===== src/rtl/jtag_cmd_sequencer.sv =====
// rtl/jtag_cmd_sequencer.sv - command-level JTAG driver producing tck/tms/tdi/trst and capturing tdo
// Each command runs from Run-Test/Idle back to Run-Test/Idle; one response per command.
module jtag_cmd_sequencer #(
    parameter int MAX_LEN = 32,
    parameter int CLK_DIV = 4
) (
    input  logic                         sys_clk,
    input  logic                         reset,
    input  logic                         cmd_valid,
    output logic                         cmd_ready,
    input  logic [1:0]                   cmd_op,
    input  logic [$clog2(MAX_LEN+1)-1:0] cmd_len,
    input  logic [MAX_LEN-1:0]           cmd_data,
    output logic                         rsp_valid,
    input  logic                         rsp_ready,
    output logic [MAX_LEN-1:0]           rsp_data,
    output logic                         tck,
    output logic                         tms,
    output logic                         tdi,
    output logic                         trst,
    input  logic                         tdo
);
    localparam int KW = $clog2(MAX_LEN + 7);
    localparam int PW = $clog2(2 * CLK_DIV);
    localparam logic [PW-1:0] POS_LAST = PW'(2 * CLK_DIV - 1);
    localparam logic [1:0] OP_RESET = 2'b00;
    localparam logic [1:0] OP_IR    = 2'b01;
    localparam logic [1:0] OP_DR    = 2'b10;
    localparam logic [1:0] OP_IDLE  = 2'b11;

    typedef enum logic [2:0] {S_IDLE, S_HDR, S_SHIFT, S_TRL, S_BITS, S_RSP} state_t;

    state_t             r_state;
    state_t             w_state_nx;
    logic [1:0]         r_op;
    logic [KW-1:0]      r_n;
    logic [KW-1:0]      r_hdr;
    logic [KW-1:0]      r_total;
    logic [MAX_LEN-1:0] r_data;
    logic [KW-1:0]      r_k;
    logic [PW-1:0]      r_pos;
    logic               r_tck;
    logic               r_tms;
    logic               r_tdi;
    logic               r_trst;
    logic               r_cmd_ready;
    logic               r_rsp_valid;
    logic [MAX_LEN-1:0] r_rsp_data;

    logic [KW-1:0]      w_len_n;
    logic [KW-1:0]      w_hdr_in;
    logic [KW-1:0]      w_total_in;
    logic               w_accept;
    logic               w_busy;
    logic               w_wrap;
    logic [PW-1:0]      w_pos_nx;
    logic [KW-1:0]      w_k_nx;
    logic               w_last;
    logic [KW-1:0]      w_shift_end;
    logic               w_in_shift;
    logic [KW-1:0]      w_sidx;
    logic [MAX_LEN-1:0] w_sel;
    logic               w_tdi_nx;
    logic               w_tms_nx;

    assign cmd_ready = r_cmd_ready;
    assign rsp_valid = r_rsp_valid;
    assign rsp_data  = r_rsp_data;
    assign tck       = r_tck;
    assign tms       = r_tms;
    assign tdi       = r_tdi;
    assign trst      = r_trst;

    always_comb begin
        w_len_n = KW'(cmd_len);
        if (cmd_len == '0)
            w_len_n = KW'(1);
        else if (int'(cmd_len) > MAX_LEN)
            w_len_n = KW'(MAX_LEN);
        w_hdr_in   = '0;
        w_total_in = w_len_n;
        case (cmd_op)
            OP_RESET: w_total_in = KW'(6);
            OP_IR: begin
                w_hdr_in   = KW'(4);
                w_total_in = w_len_n + KW'(6);
            end
            OP_DR: begin
                w_hdr_in   = KW'(3);
                w_total_in = w_len_n + KW'(5);
            end
            default: w_total_in = w_len_n;
        endcase
    end

    // r_k/r_pos describe the current cycle; the accept cycle sits at the tail of a virtual bit -1
    assign w_accept    = (r_state == S_IDLE) && r_cmd_ready && cmd_valid;
    assign w_busy      = (r_state == S_HDR) || (r_state == S_SHIFT) ||
                         (r_state == S_TRL) || (r_state == S_BITS);
    assign w_wrap      = (r_pos == POS_LAST);
    assign w_pos_nx    = w_wrap ? '0 : r_pos + PW'(1);
    assign w_k_nx      = w_wrap ? r_k + KW'(1) : r_k;
    assign w_last      = w_wrap && (w_k_nx == r_total);
    assign w_shift_end = r_hdr + r_n;
    assign w_in_shift  = ((r_op == OP_IR) || (r_op == OP_DR)) &&
                         (w_k_nx >= r_hdr) && (w_k_nx < w_shift_end);
    assign w_sidx      = w_k_nx - r_hdr;
    assign w_sel       = MAX_LEN'(1) << w_sidx;
    assign w_tdi_nx    = w_in_shift && (|(r_data & w_sel));

    always_comb begin
        w_tms_nx = 1'b0;
        case (r_op)
            OP_RESET: w_tms_nx = (w_k_nx < KW'(5));
            OP_IR:    w_tms_nx = (w_k_nx < KW'(2)) || (w_k_nx == w_shift_end - KW'(1)) ||
                                 (w_k_nx == w_shift_end);
            OP_DR:    w_tms_nx = (w_k_nx == '0) || (w_k_nx == w_shift_end - KW'(1)) ||
                                 (w_k_nx == w_shift_end);
            default:  w_tms_nx = 1'b0;
        endcase
    end

    always_comb begin
        w_state_nx = r_state;
        case (r_state)
            S_IDLE: begin
                if (w_accept)
                    w_state_nx = ((cmd_op == OP_IR) || (cmd_op == OP_DR)) ? S_HDR : S_BITS;
            end
            S_HDR, S_SHIFT, S_TRL: begin
                if (w_last)
                    w_state_nx = S_RSP;
                else if (w_wrap) begin
                    if (w_k_nx < r_hdr)
                        w_state_nx = S_HDR;
                    else if (w_in_shift)
                        w_state_nx = S_SHIFT;
                    else
                        w_state_nx = S_TRL;
                end
            end
            S_BITS: if (w_last) w_state_nx = S_RSP;
            S_RSP:  if (rsp_ready) w_state_nx = S_IDLE;
            default: w_state_nx = S_IDLE;
        endcase
    end

    always_ff @(posedge sys_clk or posedge reset) begin
        if (reset)
            r_state <= S_IDLE;
        else
            r_state <= w_state_nx;
    end

    always_ff @(posedge sys_clk or posedge reset) begin
        if (reset) begin
            r_op        <= OP_IDLE;
            r_n         <= '0;
            r_hdr       <= '0;
            r_total     <= '0;
            r_data      <= '0;
            r_k         <= '0;
            r_pos       <= '0;
            r_tck       <= 1'b0;
            r_tms       <= 1'b1;
            r_tdi       <= 1'b0;
            r_trst      <= 1'b0;
            r_cmd_ready <= 1'b0;
            r_rsp_valid <= 1'b0;
            r_rsp_data  <= '0;
        end else begin
            r_trst      <= 1'b1;
            r_cmd_ready <= (w_state_nx == S_IDLE);
            if (r_state == S_IDLE) begin
                r_tck <= 1'b0;
                r_tms <= 1'b0;
                r_tdi <= 1'b0;
                if (w_accept) begin
                    r_op       <= cmd_op;
                    r_n        <= w_len_n;
                    r_hdr      <= w_hdr_in;
                    r_total    <= w_total_in;
                    r_data     <= cmd_data;
                    r_k        <= '1;
                    r_pos      <= POS_LAST;
                    r_rsp_data <= '0;
                end
            end else if (w_busy) begin
                r_pos <= w_pos_nx;
                r_k   <= w_k_nx;
                if (w_last) begin
                    r_tck       <= 1'b0;
                    r_tms       <= 1'b0;
                    r_tdi       <= 1'b0;
                    r_rsp_valid <= 1'b1;
                end else begin
                    r_tck <= (int'(w_pos_nx) >= CLK_DIV);
                    if (w_pos_nx == '0) begin
                        r_tms <= w_tms_nx;
                        r_tdi <= w_tdi_nx;
                    end
                    // tdo sampled on the edge that raises tck
                    if ((int'(w_pos_nx) == CLK_DIV) && w_in_shift)
                        r_rsp_data <= r_rsp_data | (tdo ? w_sel : '0);
                end
            end else if (rsp_ready) begin
                r_rsp_valid <= 1'b0;
            end
        end
    end

endmodule


===== config.mk =====
export PLATFORM = asap7
export DESIGN_NAME = jtag_cmd_sequencer
export DESIGN_NICKNAME = d
export VERILOG_FILES = /design/src/rtl/jtag_cmd_sequencer.sv
export SDC_FILE = /design/constraint.sdc
export NUM_CORES = 1
export LEC_CHECK = 0
export BUFFER_PORTS_ARGS = -buffer_cell BUFx4_ASAP7_75t_R
export CORE_ASPECT_RATIO = 1.75
export CORE_MARGIN = 1
export CORE_UTILIZATION = 40
export CORNER = BC
export DETAILED_ROUTE_END_ITERATION = 7
export PLACE_DENSITY = 0.71
export RECOVER_POWER = 25
export SYNTH_ARGS = -nofsm -noshare
export SYNTH_HDL_FRONTEND = slang
export SYNTH_SLANG_ARGS = --single-unit

===== constraint.sdc =====
# times in ps, capacitances in fF
create_clock -name sys_clk -period 390 [get_ports sys_clk]
set_input_delay 39 -clock sys_clk [delete_from_list [all_inputs] [get_ports sys_clk]]
set_output_delay 39 -clock sys_clk [all_outputs]
set_load 1 [all_outputs]

==> results of run 1 <==
[timing repair]
| item | 4_1_cts | 5_1_grt |
|---|---|---|
| hold buffers | 0 | 0 |
| endpoints found under the setup margin | 1 | 0 |
| setup buffers | 2 | 0 |
[flip-flops by register name, summed over array words and instances, names as in the netlist]
register   flops
trst           1
tdi            1
r_hdr          2
r_total        6
rsp_data      32
r_k            6
tck            1
r_data        32
rsp_valid      1
r_pos          3
cmd_ready      1
r_op           2
r_n            6
tms            1
r_state        3
[layer usage]
| layer | part of all wire | global-route usage |
|---|---|---|
| M5 | 0.036 | 0.0270 |
| M7 | 0 | 0 |
| M2 | 0.32 | 0.168 |
| M6 | 0 | 0 |
| M4 | 0.069 | 0.0213 |
| M3 | 0.58 | 0.204 |
[cell type report]
cell class	count	area, um^2
fillers	1209	119
multi-input cells	427	48.0
flip-flops and latches	98	37.1
repair buffers	106	10.6
tie cells	99	4.33
well taps	148	4.32
inverters	76	3.32
clock buffers	11	1.33
clock inverters	5	0.933
[worst max-delay path by stage]
stage / to / cells after the start
after CTS: rsp_data[22] / 11
after floorplan: tdi / 12
final: rsp_data[22] / 11
after global routing: rsp_data[16] / 11
after detailed placement: tdi / 11
after global placement: tdi / 10
[layout by cell type (no fill, tap or decap), drive strengths merged, types with 3 or more instances in the layout]
| master | count |
|---|---|
| AND2 | 18 |
| AND3 | 19 |
| AND4 | 9 |
| AO21 | 28 |
| AO221 | 3 |
| AO32 | 14 |
| AOI21 | 15 |
| AOI211 | 3 |
| AOI22 | 4 |
| AOI221 | 3 |
| BUF | 117 |
| DFFASRHQN | 98 |
| INV | 79 |
| MAJ | 3 |
| NAND2 | 45 |
| NOR2 | 17 |
| NOR3 | 4 |
| OA21 | 49 |
| OA211 | 16 |
| OA33 | 5 |
| OAI21 | 15 |
| OAI22 | 28 |
| OR2 | 17 |
| OR3 | 40 |
| OR4 | 16 |
| TIEHI | 99 |
| XNOR2 | 35 |
| XOR2 | 5 |
[worst reg2reg max path, delay by kind of cell (launching register included)]
kind,cells,stage delay (ps)
AND/OR/NAND/NOR,5,157
AO/OA/AOI/OAI,4,110
flip-flops,1,45
adder cells (fa/ha/maj),1,38
buffers and inverters,1,17
[stage by stage]
step	std cells	hold slack, ps	utilization	instance area, um^2	power [mW]
after floorplan	746	37.3	-	96.6	1.89
after global placement	952	38.8	0.470	108	2.14
after detailed placement	952	39.0	0.470	108	2.15
after CTS	970	2.56	0.481	110	2.39
after global routing	970	0.971	0.481	110	2.47
final	970	4.77	0.481	110	2.39
[power groups by stage]
stage	sequential, mW	clock, mW	combinational (mW)
floorplan	0.689	0	1.21
global placement	0.732	0	1.41
detailed placement	0.733	0	1.41
CTS	0.721	0.238	1.43
global route	0.730	0.251	1.48
finish	0.721	0.237	1.43
[cell families (layout without fill, tap and decap cells)]
kind of cell    count (synthesis)  count (layout)  synth area share
xor+xnor                       40              40            0.0697
compound gates                191             191             0.249
flops                          98              98             0.403
simple gates                  191             191             0.192
fa+ha+maj                       5               5           0.00869
buf+inv                       122             198            0.0774
other cells                     1              99          0.000474
==> results by group, run 1 <==
Run status
  – Outcome: complete, no violations

Worst setup path
  – Startpoint Class: flop
  – Critical path capture point type: flop
  – Crit path arrival time: 418 ps
  – Worst R2R Path Depth: 11
  – CP delay by family, top: simple AND/OR/NAND/NOR gates
  – Setup crit start: r_n[0]
  – Critical path type: reg -> reg
  – Slowest Stage Delay on Critical Path: 45 ps
  – Worst path slowest cell: DFFASRHQNx1
  – Crit-path cells: INVx1 > OA21x2 > FAx1 > NOR3x1 > OR2x2 > OR4x1 > OA211x2 > OR5x1 > NAND3x2 > AO21x2 > OAI22x1
  – RR Endpoint: rsp_data[22]
  – Buffers & Inverters on Critical Path: 1
  – CP Max Fanout: 12
  – Worst R2R Start: r_n[0]
  – FF-to-FF setup slack: 17 ps
  – WP data required: 436 ps

Final layout
  – Share of cells above drive strength 1: 0.344
  – Area growth, synth to finish: 19.1%
  – Inserted Diodes: 0
  – Nets: 864

Floorplan
  – Initial core utilization: 0.403
  – I/O pins: 83
  – Row count: 74
  – Die ar.: 298 um^2
  – Die Y: approximately 22 um
  – Die Span X: 13.5 um
  – Core area: between 200 and 250 um^2

Timing
  – Fmax: roughly 2700 MHz
  – Final Slew Violations: 0
  – Final Hold Viols: 0
  – Setup ws final: 17.4 ps
  – Setup violations, final: 0
  – Worst Clk Skew: roughly 4.8 ps
  – Worst-Margin Slew: 300 ps
  – Final Cycle Share: 0.955
  – Worst slew margin: 0.0632
  – RSZ-0062 raised after global routing: false
  – Final setup TNS: 0 ps
  – Tmin final: 373 ps

Pwr
  – Sw Share: 0.405
  – Leakage: 59.7 nW
  – Psw: 0.969 mW
  – Worst vdd ir: ~5 mV
  – P per Cell Area: 21800 nW/um^2
  – Logic pwr share: 0.600
  – Internal Pwr Total: 1.42 mW
  – Sequential Power Share: 0.301
  – Clock power share: 0.099

Placed design
  – Worst slack at placement: between 0.8 and 0.9 ps
  – Gpl congestion: around 0.57
  – Hpwl dp: roughly 1700 um
  – Port bufs: 82

Global routing
  – GRT Total Usage: 0.0873
  – GRT overflow: 0
  – Largest net degree at the start of global routing: 43
  – First-pass GRT wire length: 3230 um
  – Vias in the first global route: 6071

Clocking
  – Clock Latency Late Sink: 52 ps
  – CTS tree: built
  – Root buf cell: BUFx4
  – H-tree Lvls: 3
  – Num CTS Buffers: 9
  – PostCTS Resize Cnt: 0
  – Number of clock sinks: 98
  – Clock transition at the registers of the reported paths: 22 ps
  – CTS Buffer Depth: 2

Synthesis
  – Post-synthesis cell count: 648
  – Flop and latch count out of synthesis: 98
  – Avg Inst Size Synth: 0.142 um^2
  – Post-synth top area share: 0.403
  – Netlist cell types: 44
  – Asr flop ratio synth: 1.00
  – Main flop type after synthesis: DFFASRHQNx1
  – Post-synth design cell area: 92.3 um^2
  – Yosys warnings: 1
  – Seq/Total Area, Yosys: 0.403
  – Synth area leader: DFFASRHQNx1
  – Top cells by area in the synthesized netlist: DFFASRHQNx1 40%, XNOR2x2 5.9%, OA21x2 5.4%
  – Synth cell count leaders: 98 x DFFASRHQNx1, 76 x INVx1, 49 x OA21x2
  – Most common cell in the netlist: DFFASRHQNx1

Drt
  – M2 Wirelength: about 650 um
  – DR vias: 6658
  – First-pass DRT Iterations: 4
  – Post-DRT Antenna Nets: 0
  – M4 routed WL: 143 um
  – WL/cell: between 2 and 2.5 um
  – Residual DRC: 0
  – Routed vias/inst: 6.86
  – DR WL M3: 1200 um
  – DRT iter0 DRCs: 197
  – Detailed-route wire length: 2070 um

Hold path
  – Hold path endpoint: r_data[5]
  – Hold path cells: 2
  – Min-delay worst type: in -> reg
  – Hold_sp: cmd_data[5]

Job
  – Max Cap Viol: 0
Power figures use the tool's default switching activity.
==> inputs of run 2 (changes only) <==
--- a/config.mk
+++ b/config.mk
@@ -11,7 +11,7 @@
 export CORE_UTILIZATION = 40
 export CORNER = BC
 export DETAILED_ROUTE_END_ITERATION = 7
-export PLACE_DENSITY = 0.71
+export PLACE_DENSITY = 0.69
 export RECOVER_POWER = 25
 export SYNTH_ARGS = -nofsm -noshare
 export SYNTH_HDL_FRONTEND = slang
==> constraint.sdc (replaced) <==
# times in ps, capacitances in fF
create_clock -name sys_clk -period 377 [get_ports sys_clk]
set_input_delay 37.7 -clock sys_clk [delete_from_list [all_inputs] [get_ports sys_clk]]
set_output_delay 37.7 -clock sys_clk [all_outputs]
set_load 1 [all_outputs]
==> run 2 against run 1 <==
  * Design area rose by 1.8%
  * Via count rose by 1.7%
  * Core utilization rose by 0.85 points
  * Global-route usage barely moved
  * Sequential share of layout area fell by 0.59 points
  * Sequential power rose by 2.8%
  * Clock-buffer cell count fell by 1
  * Total power rose by 3.7%
  * Critical endpoint is now tdi
  * Largest cell class unchanged
==> results by group, run 2 (synthesized netlist as in run 1, its figures left out) <==
Run status
  – Outcome: complete, no violations (unchanged)

Placed design
  – Hpwl dp: 1630 um (was 1650 um)
  – Worst slack at placement: 15.0 ps (was 0.844 ps)
  – Gpl congestion: 0.566 (was 0.571)
  – Port bufs: 82 (unchanged)
  – Post-DP Area: 108 um^2 (about the same)

Clocking
  – H-tree Lvls: 3 (unchanged)
  – Clock transition at the registers of the reported paths: 23 ps (was 22 ps)
  – PostCTS Resize Cnt: 0 (unchanged)
  – CTS Buffer Depth: 2 (unchanged)
  – CTS tree: built (unchanged)
  – Root buf cell: BUFx4 (unchanged)
  – Num CTS Buffers: 9 (unchanged)
  – Clock Latency Late Sink: 52 ps (about the same)
  – Number of clock sinks: 98 (unchanged)

Pwr
  – Clock power share: 0.098 (was 0.099)
  – Sequential Power Share: 0.298 (was 0.301)
  – Internal Pwr Total: 1.47 mW (was 1.42 mW)
  – Worst vdd ir: 4.72 mV (was 4.92 mV)
  – Psw: 1.01 mW (was 0.969 mW)
  – Logic pwr share: 0.604 (was 0.600)
  – Leakage: 61.0 nW (was 59.7 nW)
  – P per Cell Area: 22200 nW/um^2 (was 21800 nW/um^2)
  – Sw Share: 0.407 (was 0.405)

Worst setup path
  – Worst R2R Start: r_k[0] (was r_n[0])
  – Setup crit start: r_k[0] (was r_n[0])
  – RR Endpoint: tdi (was rsp_data[22])
  – CP endpoint: tdi (was rsp_data[22])
  – FF-to-FF setup slack: 11 ps (was 17 ps)
  – WP data required: 416 ps (was 436 ps)
  – Crit path arrival time: 404 ps (was 418 ps)
  – Critical path capture point type: flop (unchanged)
  – Worst R2R Path Depth: 12 (was 11)
  – Worst path slowest cell: DFFASRHQNx1 (unchanged)
  – CP Max Fanout: 8 (was 12)
  – Slowest Stage Delay on Critical Path: 55 ps (was 45 ps)
  – Crit-path cells: OA31x2 > AO211x2 > AND2x2 > FAx1 > XOR2x2 > OR3x1 > AO21x2 > OR2x2 > OA21x2 > OA211x2 > AOI21x1 > OA31x2 (was INVx1 > OA21x2 > FAx1 > NOR3x1 > OR2x2 > OR4x1 > OA211x2 > OR5x1 > NAND3x2 > AO21x2 > OAI22x1)
  – CP delay by family, top: compound AO/OA/AOI/OAI gates (was simple AND/OR/NAND/NOR gates)
  – Startpoint Class: flop (unchanged)
  – Buffers & Inverters on Critical Path: 0 (was 1)
  – Critical path type: reg -> reg (unchanged)
  – Critical Path Stages: 12 (was 11)
  – Cell mode on critical path: OA31x2

Drt
  – Detailed-route wire length: 2100 um (was 2070 um)
  – First-pass DRT Iterations: 4 (unchanged)
  – DR vias: 6772 (was 6658)
  – Residual DRC: 0 (unchanged)
  – DRT iter0 DRCs: 106 (was 197)
  – Post-DRT Antenna Nets: 0 (unchanged)
  – Routed vias/inst: 6.79 (was 6.86)
  – WL/cell: 2.10 um (was 2.13 um)

Global routing
  – First-pass GRT wire length: 3230 um (about the same)
  – Largest net degree at the start of global routing: 69 (was 43)
  – GRT overflow: 0 (unchanged)
  – Vias in the first global route: 6130 (was 6071)
  – GRT Total Usage: 0.0874 (was 0.0873)

Timing
  – Final setup TNS: 0 ps (unchanged)
  – Worst-Margin Slew: 255 ps (was 300 ps)
  – Setup ws final: 11.3 ps (was 17.4 ps)
  – RSZ-0062 raised after global routing: false (unchanged)
  – Worst slew margin: 0.202 (was 0.0632)
  – Final Slew Violations: 0 (unchanged)
  – Setup violations, final: 0 (unchanged)
  – Final Hold Viols: 0 (unchanged)
  – Final Cycle Share: 0.970 (was 0.955)
  – Tmin final: 366 ps (was 373 ps)
  – Worst Clk Skew: 4.06 ps (was 4.75 ps)
  – Fmax: 2730 MHz (was 2680 MHz)
  – Min Hold Slack: 3.52 ps (was 4.77 ps)

Floorplan
  – Initial core utilization: 0.403 (unchanged)
  – I/O pins: 83 (unchanged)
  – Row count: 74 (unchanged)
  – Die Y: 22.1 um (unchanged)
  – Die ar.: 298 um^2 (unchanged)
  – Die Span X: 13.5 um (unchanged)
  – Core area: 229 um^2 (unchanged)

Hold path
  – Min-delay worst type: in -> reg (unchanged)
  – Hold_sp: cmd_data[19] (was cmd_data[5])

Final layout
  – Most common cell after layout, fill and taps aside: TIEHIx1 (unchanged)
  – Share of cells above drive strength 1: 0.366 (was 0.344)
  – Nets: 892 (was 864)
  – Inserted Diodes: 0 (unchanged)
  – Commonest non-fill, non-tap cells in the layout: 99 x TIEHIx1, 98 x DFFASRHQNx1, 91 x BUFx4 (unchanged)
  – Design area: 112 um^2 (was 110 um^2)
  – Area growth, synth to finish: 21.3% (was 19.1%)

Job
  – Max Cap Viol: 0 (unchanged)
[run 2: what timing repair did]
item | in CTS | in global routing
hold endpoints to repair | 0 | 27
setup buffers | 0 | 2
hold buffers | 0 | 27
endpoints found under the setup margin | 0 | 1
[run 2: per-layer routing]
layer  routed length, um  global-route usage
M2                   658               0.163
M3                  1240               0.212
M4                   113              0.0170
M5                    82              0.0283
M6                     0                   0
M7                     0                   0
[run 2: cell type report]
cell class                      count  area [um^2]
Sequential cell                    98         37.1
Fill cell                        1221          117
Tap cell                          148         4.32
Inverter                           76         3.32
Multi-Input combinational cell    427         48.0
Clock inverter                      6         1.05
Timing Repair Buffer              134         12.6
Clock buffer                       10         1.15
Tie cell                           99         4.33
[run 2: how the worst min path moves through the flow]
stage / cells past startpoint / slack [ps] / end
2_1_floorplan: 1 / 37 / rsp_data[16]
3_3_place_gp: 1 / 39 / rsp_data[16]
3_5_place_dp: 1 / 39 / rsp_data[17]
4_1_cts: 2 / 0.4 / r_data[1]
5_1_grt: 2 / 0.007 / r_data[19]
6_report: 2 / 4 / r_data[19]
[run 2: worst register-to-register path, delay by kind of cell (launching register included)]
kind | cells | stage delay, ps
simple gates | 3 | 73
flops | 1 | 55
compound gates | 7 | 159
fa+ha+maj | 1 | 31
xor+xnor | 1 | 34
[run 2: stage by stage]
step	total power, mW	std cells	util
3_5_place_dp	2.23	953	0.471
3_3_place_gp	2.22	953	0.471
6_report	2.48	998	0.489
5_1_grt	2.56	998	0.489
2_1_floorplan	1.96	746	-
4_1_cts	2.46	969	0.480
[run 2: power groups by stage]
| stage | sequential [mW] | clock, mW | combinational [mW] |
|---|---|---|---|
| floorplan | 0.712 | 0 | 1.25 |
| global placement | 0.752 | 0 | 1.47 |
| detailed placement | 0.754 | 0 | 1.47 |
| CTS | 0.741 | 0.244 | 1.48 |
| global route | 0.751 | 0.256 | 1.55 |
| finish | 0.741 | 0.243 | 1.50 |
==> inputs of run 3 (changes only) <==
--- a/config.mk
+++ b/config.mk
@@ -5,14 +5,17 @@
 export SDC_FILE = /design/constraint.sdc
 export NUM_CORES = 1
 export LEC_CHECK = 0
+export ABC_AREA = 1
 export BUFFER_PORTS_ARGS = -buffer_cell BUFx4_ASAP7_75t_R
 export CORE_ASPECT_RATIO = 1.75
 export CORE_MARGIN = 1
 export CORE_UTILIZATION = 40
 export CORNER = BC
 export DETAILED_ROUTE_END_ITERATION = 7
+export GPL_TIMING_DRIVEN = 0
 export PLACE_DENSITY = 0.69
 export RECOVER_POWER = 25
+export SLEW_MARGIN = 20
 export SYNTH_ARGS = -nofsm -noshare
 export SYNTH_HDL_FRONTEND = slang
 export SYNTH_SLANG_ARGS = --single-unit
==> run 3 against run 2 <==
  * Sequential cell count is the same
  * Clock power shrank 10%
  * Area after synthesis is 13% higher
  * Final cell count rose by 18%
  * Critical path type unchanged
  * Largest cell class unchanged
  * Largest power group unchanged
==> results by group, run 3 <==
Worst setup path
  – Worst R2R Start: r_hdr[1] (was r_k[0])
  – WP data required: 414 ps (was 416 ps)
  – RR Endpoint: rsp_data[26] (was tdi)
  – Critical path capture point type: flop (unchanged)
  – Crit path arrival time: 398 ps (was 404 ps)
  – CP delay by family, top: simple AND/OR/NAND/NOR gates (was compound AO/OA/AOI/OAI gates)
  – Startpoint Class: flop (unchanged)
  – Slowest Stage Delay on Critical Path: 41 ps (was 55 ps)
  – Worst R2R Path Depth: 16 (was 12)
  – Buffers & Inverters on Critical Path: 3 (was 0)
  – Crit-path cells: BUFx2 > INVx2 > AO21x1 > FAx1 > NOR2x1 > NAND2x1 > XNOR2x2 > XNOR2x1 > NAND2x2 > NOR2x1 > NAND2x1 > NAND3x1 > AOI21x1 > BUFx4f > NAND2x1 > NAND2x2 (was OA31x2 > AO211x2 > AND2x2 > FAx1 > XOR2x2 > OR3x1 > AO21x2 > OR2x2 > OA21x2 > OA211x2 > AOI21x1 > OA31x2)
  – Worst path slowest cell: DFFASRHQNx1 (unchanged)
  – Critical path type: reg -> reg (unchanged)
  – CP Max Fanout: 10 (was 8)
  – FF-to-FF setup slack: 16 ps (was 11 ps)
  – Cell mode on critical path: NAND2x1 (was OA31x2)

Timing
  – Final Hold Viols: 0 (unchanged)
  – Final Cycle Share: 0.958 (was 0.970)
  – Final Slew Violations: 0 (unchanged)
  – Worst-Margin Slew: 192 ps (was 255 ps)
  – Tmin final: 361 ps (was 366 ps)
  – Setup ws final: 15.7 ps (was 11.3 ps)
  – RSZ-0062 raised after global routing: false (unchanged)
  – Fmax: 2770 MHz (was 2730 MHz)
  – Setup violations, final: 0 (unchanged)
  – Worst Clk Skew: 4.50 ps (was 4.06 ps)
  – Worst slew margin: 0.399 (was 0.202)

Synthesis
  – Post-synthesis cell count: 788 (was 648)
  – Main flop type after synthesis: DFFASRHQNx1 (unchanged)
  – Flop and latch count out of synthesis: 98 (unchanged)
  – Synth area leader: DFFASRHQNx1 (unchanged)
  – Asr flop ratio synth: 1.00 (unchanged)
  – Top cells by area in the synthesized netlist: DFFASRHQNx1 36%, NAND2x1 8.5%, NOR2x1 8.2% (was DFFASRHQNx1 40%, XNOR2x2 5.9%, OA21x2 5.4%)
  – Most common cell in the netlist: INVx1 (was DFFASRHQNx1)
  – Post-synth top area share: 0.356 (was 0.403)
  – Avg Inst Size Synth: 0.132 um^2 (was 0.142 um^2)
  – Seq/Total Area, Yosys: 0.356 (was 0.403)
  – Post-synth design cell area: 104 um^2 (was 92.3 um^2)
  – Yosys warnings: 1 (unchanged)
  – Synth cell count leaders: 108 x INVx1, 101 x NAND2x1, 98 x DFFASRHQNx1, 98 x NOR2x1, 69 x AO21x1 (was 98 x DFFASRHQNx1, 76 x INVx1, 49 x OA21x2)
  – Netlist cell types: 44 (unchanged)

Clocking
  – H-tree Lvls: 3 (unchanged)
  – CTS tree: built (unchanged)
  – Root buf cell: BUFx4 (unchanged)
  – Num CTS Buffers: 9 (unchanged)
  – Clock transition at the registers of the reported paths: 24 ps (was 23 ps)
  – CTS Buffer Depth: 2 (unchanged)
  – Clock Latency Late Sink: 52 ps (about the same)
  – Number of clock sinks: 98 (unchanged)

Floorplan
  – Die ar.: 332 um^2 (was 298 um^2)
  – Core area: 256 um^2 (was 229 um^2)
  – Die Span X: 14.2 um (was 13.5 um)
  – Row count: 78 (was 74)
  – Die Y: 23.4 um (was 22.1 um)
  – Initial core utilization: 0.407 (was 0.403)
  – I/O pins: 83 (unchanged)

Final layout
  – Inserted Diodes: 0 (unchanged)
  – Area growth, synth to finish: 21.3% (about the same)
  – Most common cell after layout, fill and taps aside: INVx1 (was TIEHIx1)
  – Filler-free cell count of the finished design: 1178 (was 998)
  – Share of cells above drive strength 1: 0.290 (was 0.366)
  – Commonest non-fill, non-tap cells in the layout: 106 x INVx1, 100 x NAND2x1, 99 x TIEHIx1 (was 99 x TIEHIx1, 98 x DFFASRHQNx1, 91 x BUFx4)
  – Nets: 1065 (was 892)
  – Fill cells: 1418 (was 1221)

Global routing
  – Largest net degree at the start of global routing: 40 (was 69)
  – GRT Total Usage: 0.0871 (was 0.0874)
  – Vias in the first global route: 7007 (was 6130)
  – First-pass GRT wire length: 3540 um (was 3230 um)
  – GRT overflow: 0 (unchanged)

Placed design
  – Hpwl dp: 1880 um (was 1630 um)
  – Port bufs: 81 (was 82)
  – Gpl congestion: 0.551 (was 0.566)
  – Worst slack at placement: -20.6 ps (was 15.0 ps)
  – Placed insts: 1125 (was 953)

Drt
  – Post-DRT Antenna Nets: 0 (unchanged)
  – DR vias: 7160 (was 6772)
  – First-pass DRT Iterations: 2 (was 4)
  – Detailed-route wire length: 2250 um (was 2100 um)
  – DRT iter0 DRCs: 145 (was 106)
  – WL/cell: 1.91 um (was 2.10 um)
  – Residual DRC: 0 (unchanged)
  – Routed vias/inst: 6.08 (was 6.79)

Pwr
  – P per Cell Area: 21700 nW/um^2 (was 22200 nW/um^2)
  – Overall power: 2.74 mW (was 2.48 mW)
  – Worst vdd ir: 6.23 mV (was 4.72 mV)
  – Leakage: 66.7 nW (was 61.0 nW)

Job
  – Max Cap Viol: 0 (unchanged)

Run status
  – Outcome: complete, no violations (unchanged)

Hold path
  – Hold_sp: cmd_op[1] (was cmd_data[19])
  – Hold path endpoint: r_op[1] (was r_data[19])
  – Min-delay worst type: in -> reg (unchanged)
  – Hold path cells: 2 (unchanged)
-- run 3: cell types whose count changed in the layout (fill, tap and decap cells not counted), sizes merged, moves of 19 or more --
cell,change
XNOR2,-30
OAI21,+29
NOR3,+32
OR3,-40
BUF,+24
INV,+35
NAND2,+93
NOR2,+84
AO21,+41
OAI22,-26
AND3,+19
-- run 3: how the worst max path moves through the flow --
stage	slack, ps	from	depth (start not counted)	endpoint
after floorplan	21	r_pos[2]	14	rsp_data[11]
after global placement	-19	r_pos[2]	16	tdi
after detailed placement	-21	r_pos[2]	16	tdi
after CTS	0.3	r_pos[0]	19	tdi
after global routing	2	r_pos[0]	18	rsp_data[18]
final	16	r_hdr[1]	16	rsp_data[26]
-- run 3: layout make-up --
cell class	instances	area (um^2)	share of cell area
buffer	36	3.59	0.0284
multi-input combinational	542	58.8	0.465
clock inverter	4	0.321	0.00254
sequential	98	37.1	0.294
tap	156	4.55	0.0360
timing repair buffer	121	11.6	0.0914
clock buffer	11	1.22	0.00968
tie	99	4.33	0.0342
inverter	111	5.02	0.0396
-- run 3: through the flow --
step | util | hold slack [ps] | TNS [ps] | area [um^2]
3_3_place_gp | 0.474 | 38.4 | -274 | 121
6_report | 0.494 | 4.75 | 0 | 127
3_5_place_dp | 0.477 | 38.9 | -258 | 122
5_1_grt | 0.494 | 0.949 | 0 | 127
4_1_cts | 0.492 | 0.00936 | 0 | 126
2_1_floorplan | - | 37.0 | 0 | 109
-- run 3: per-layer routing --
metal  vias up  global-route usage  wire length (um)
M5           0              0.0240                73
M7           -                   0                 0
M3         232               0.212              1350
M1        2858                   -                 -
M6           0                   0                 0
M4          56              0.0238               117
M2        4014               0.157               706
-- run 3: timing repair --
action / in CTS / in global routing
endpoints found under the setup margin: 31 / 31
gates resized for setup: 1 / 6
setup buffers: 3 / 2
hold buffers: 25 / 8
hold endpoints to repair: 29 / 8
-- run 3: logic make-up after synthesis --
family                     share of synthesized area
DFF                                            0.356
buffers and inverters                         0.0814
xor gates and xnor gates                      0.0355
adders and majority gates                    0.00517
AOI/OAI and AO/OA                              0.176
and+or+nand+nor                                0.345
other                                       0.000420
-- run 3: power by group --
group	switching (mW)	leakage (nW)	internal, mW
Sequential	0.124	10.7	0.520
Clock	0.134	1.19	0.0844
Combinational	1.16	54.8	0.721
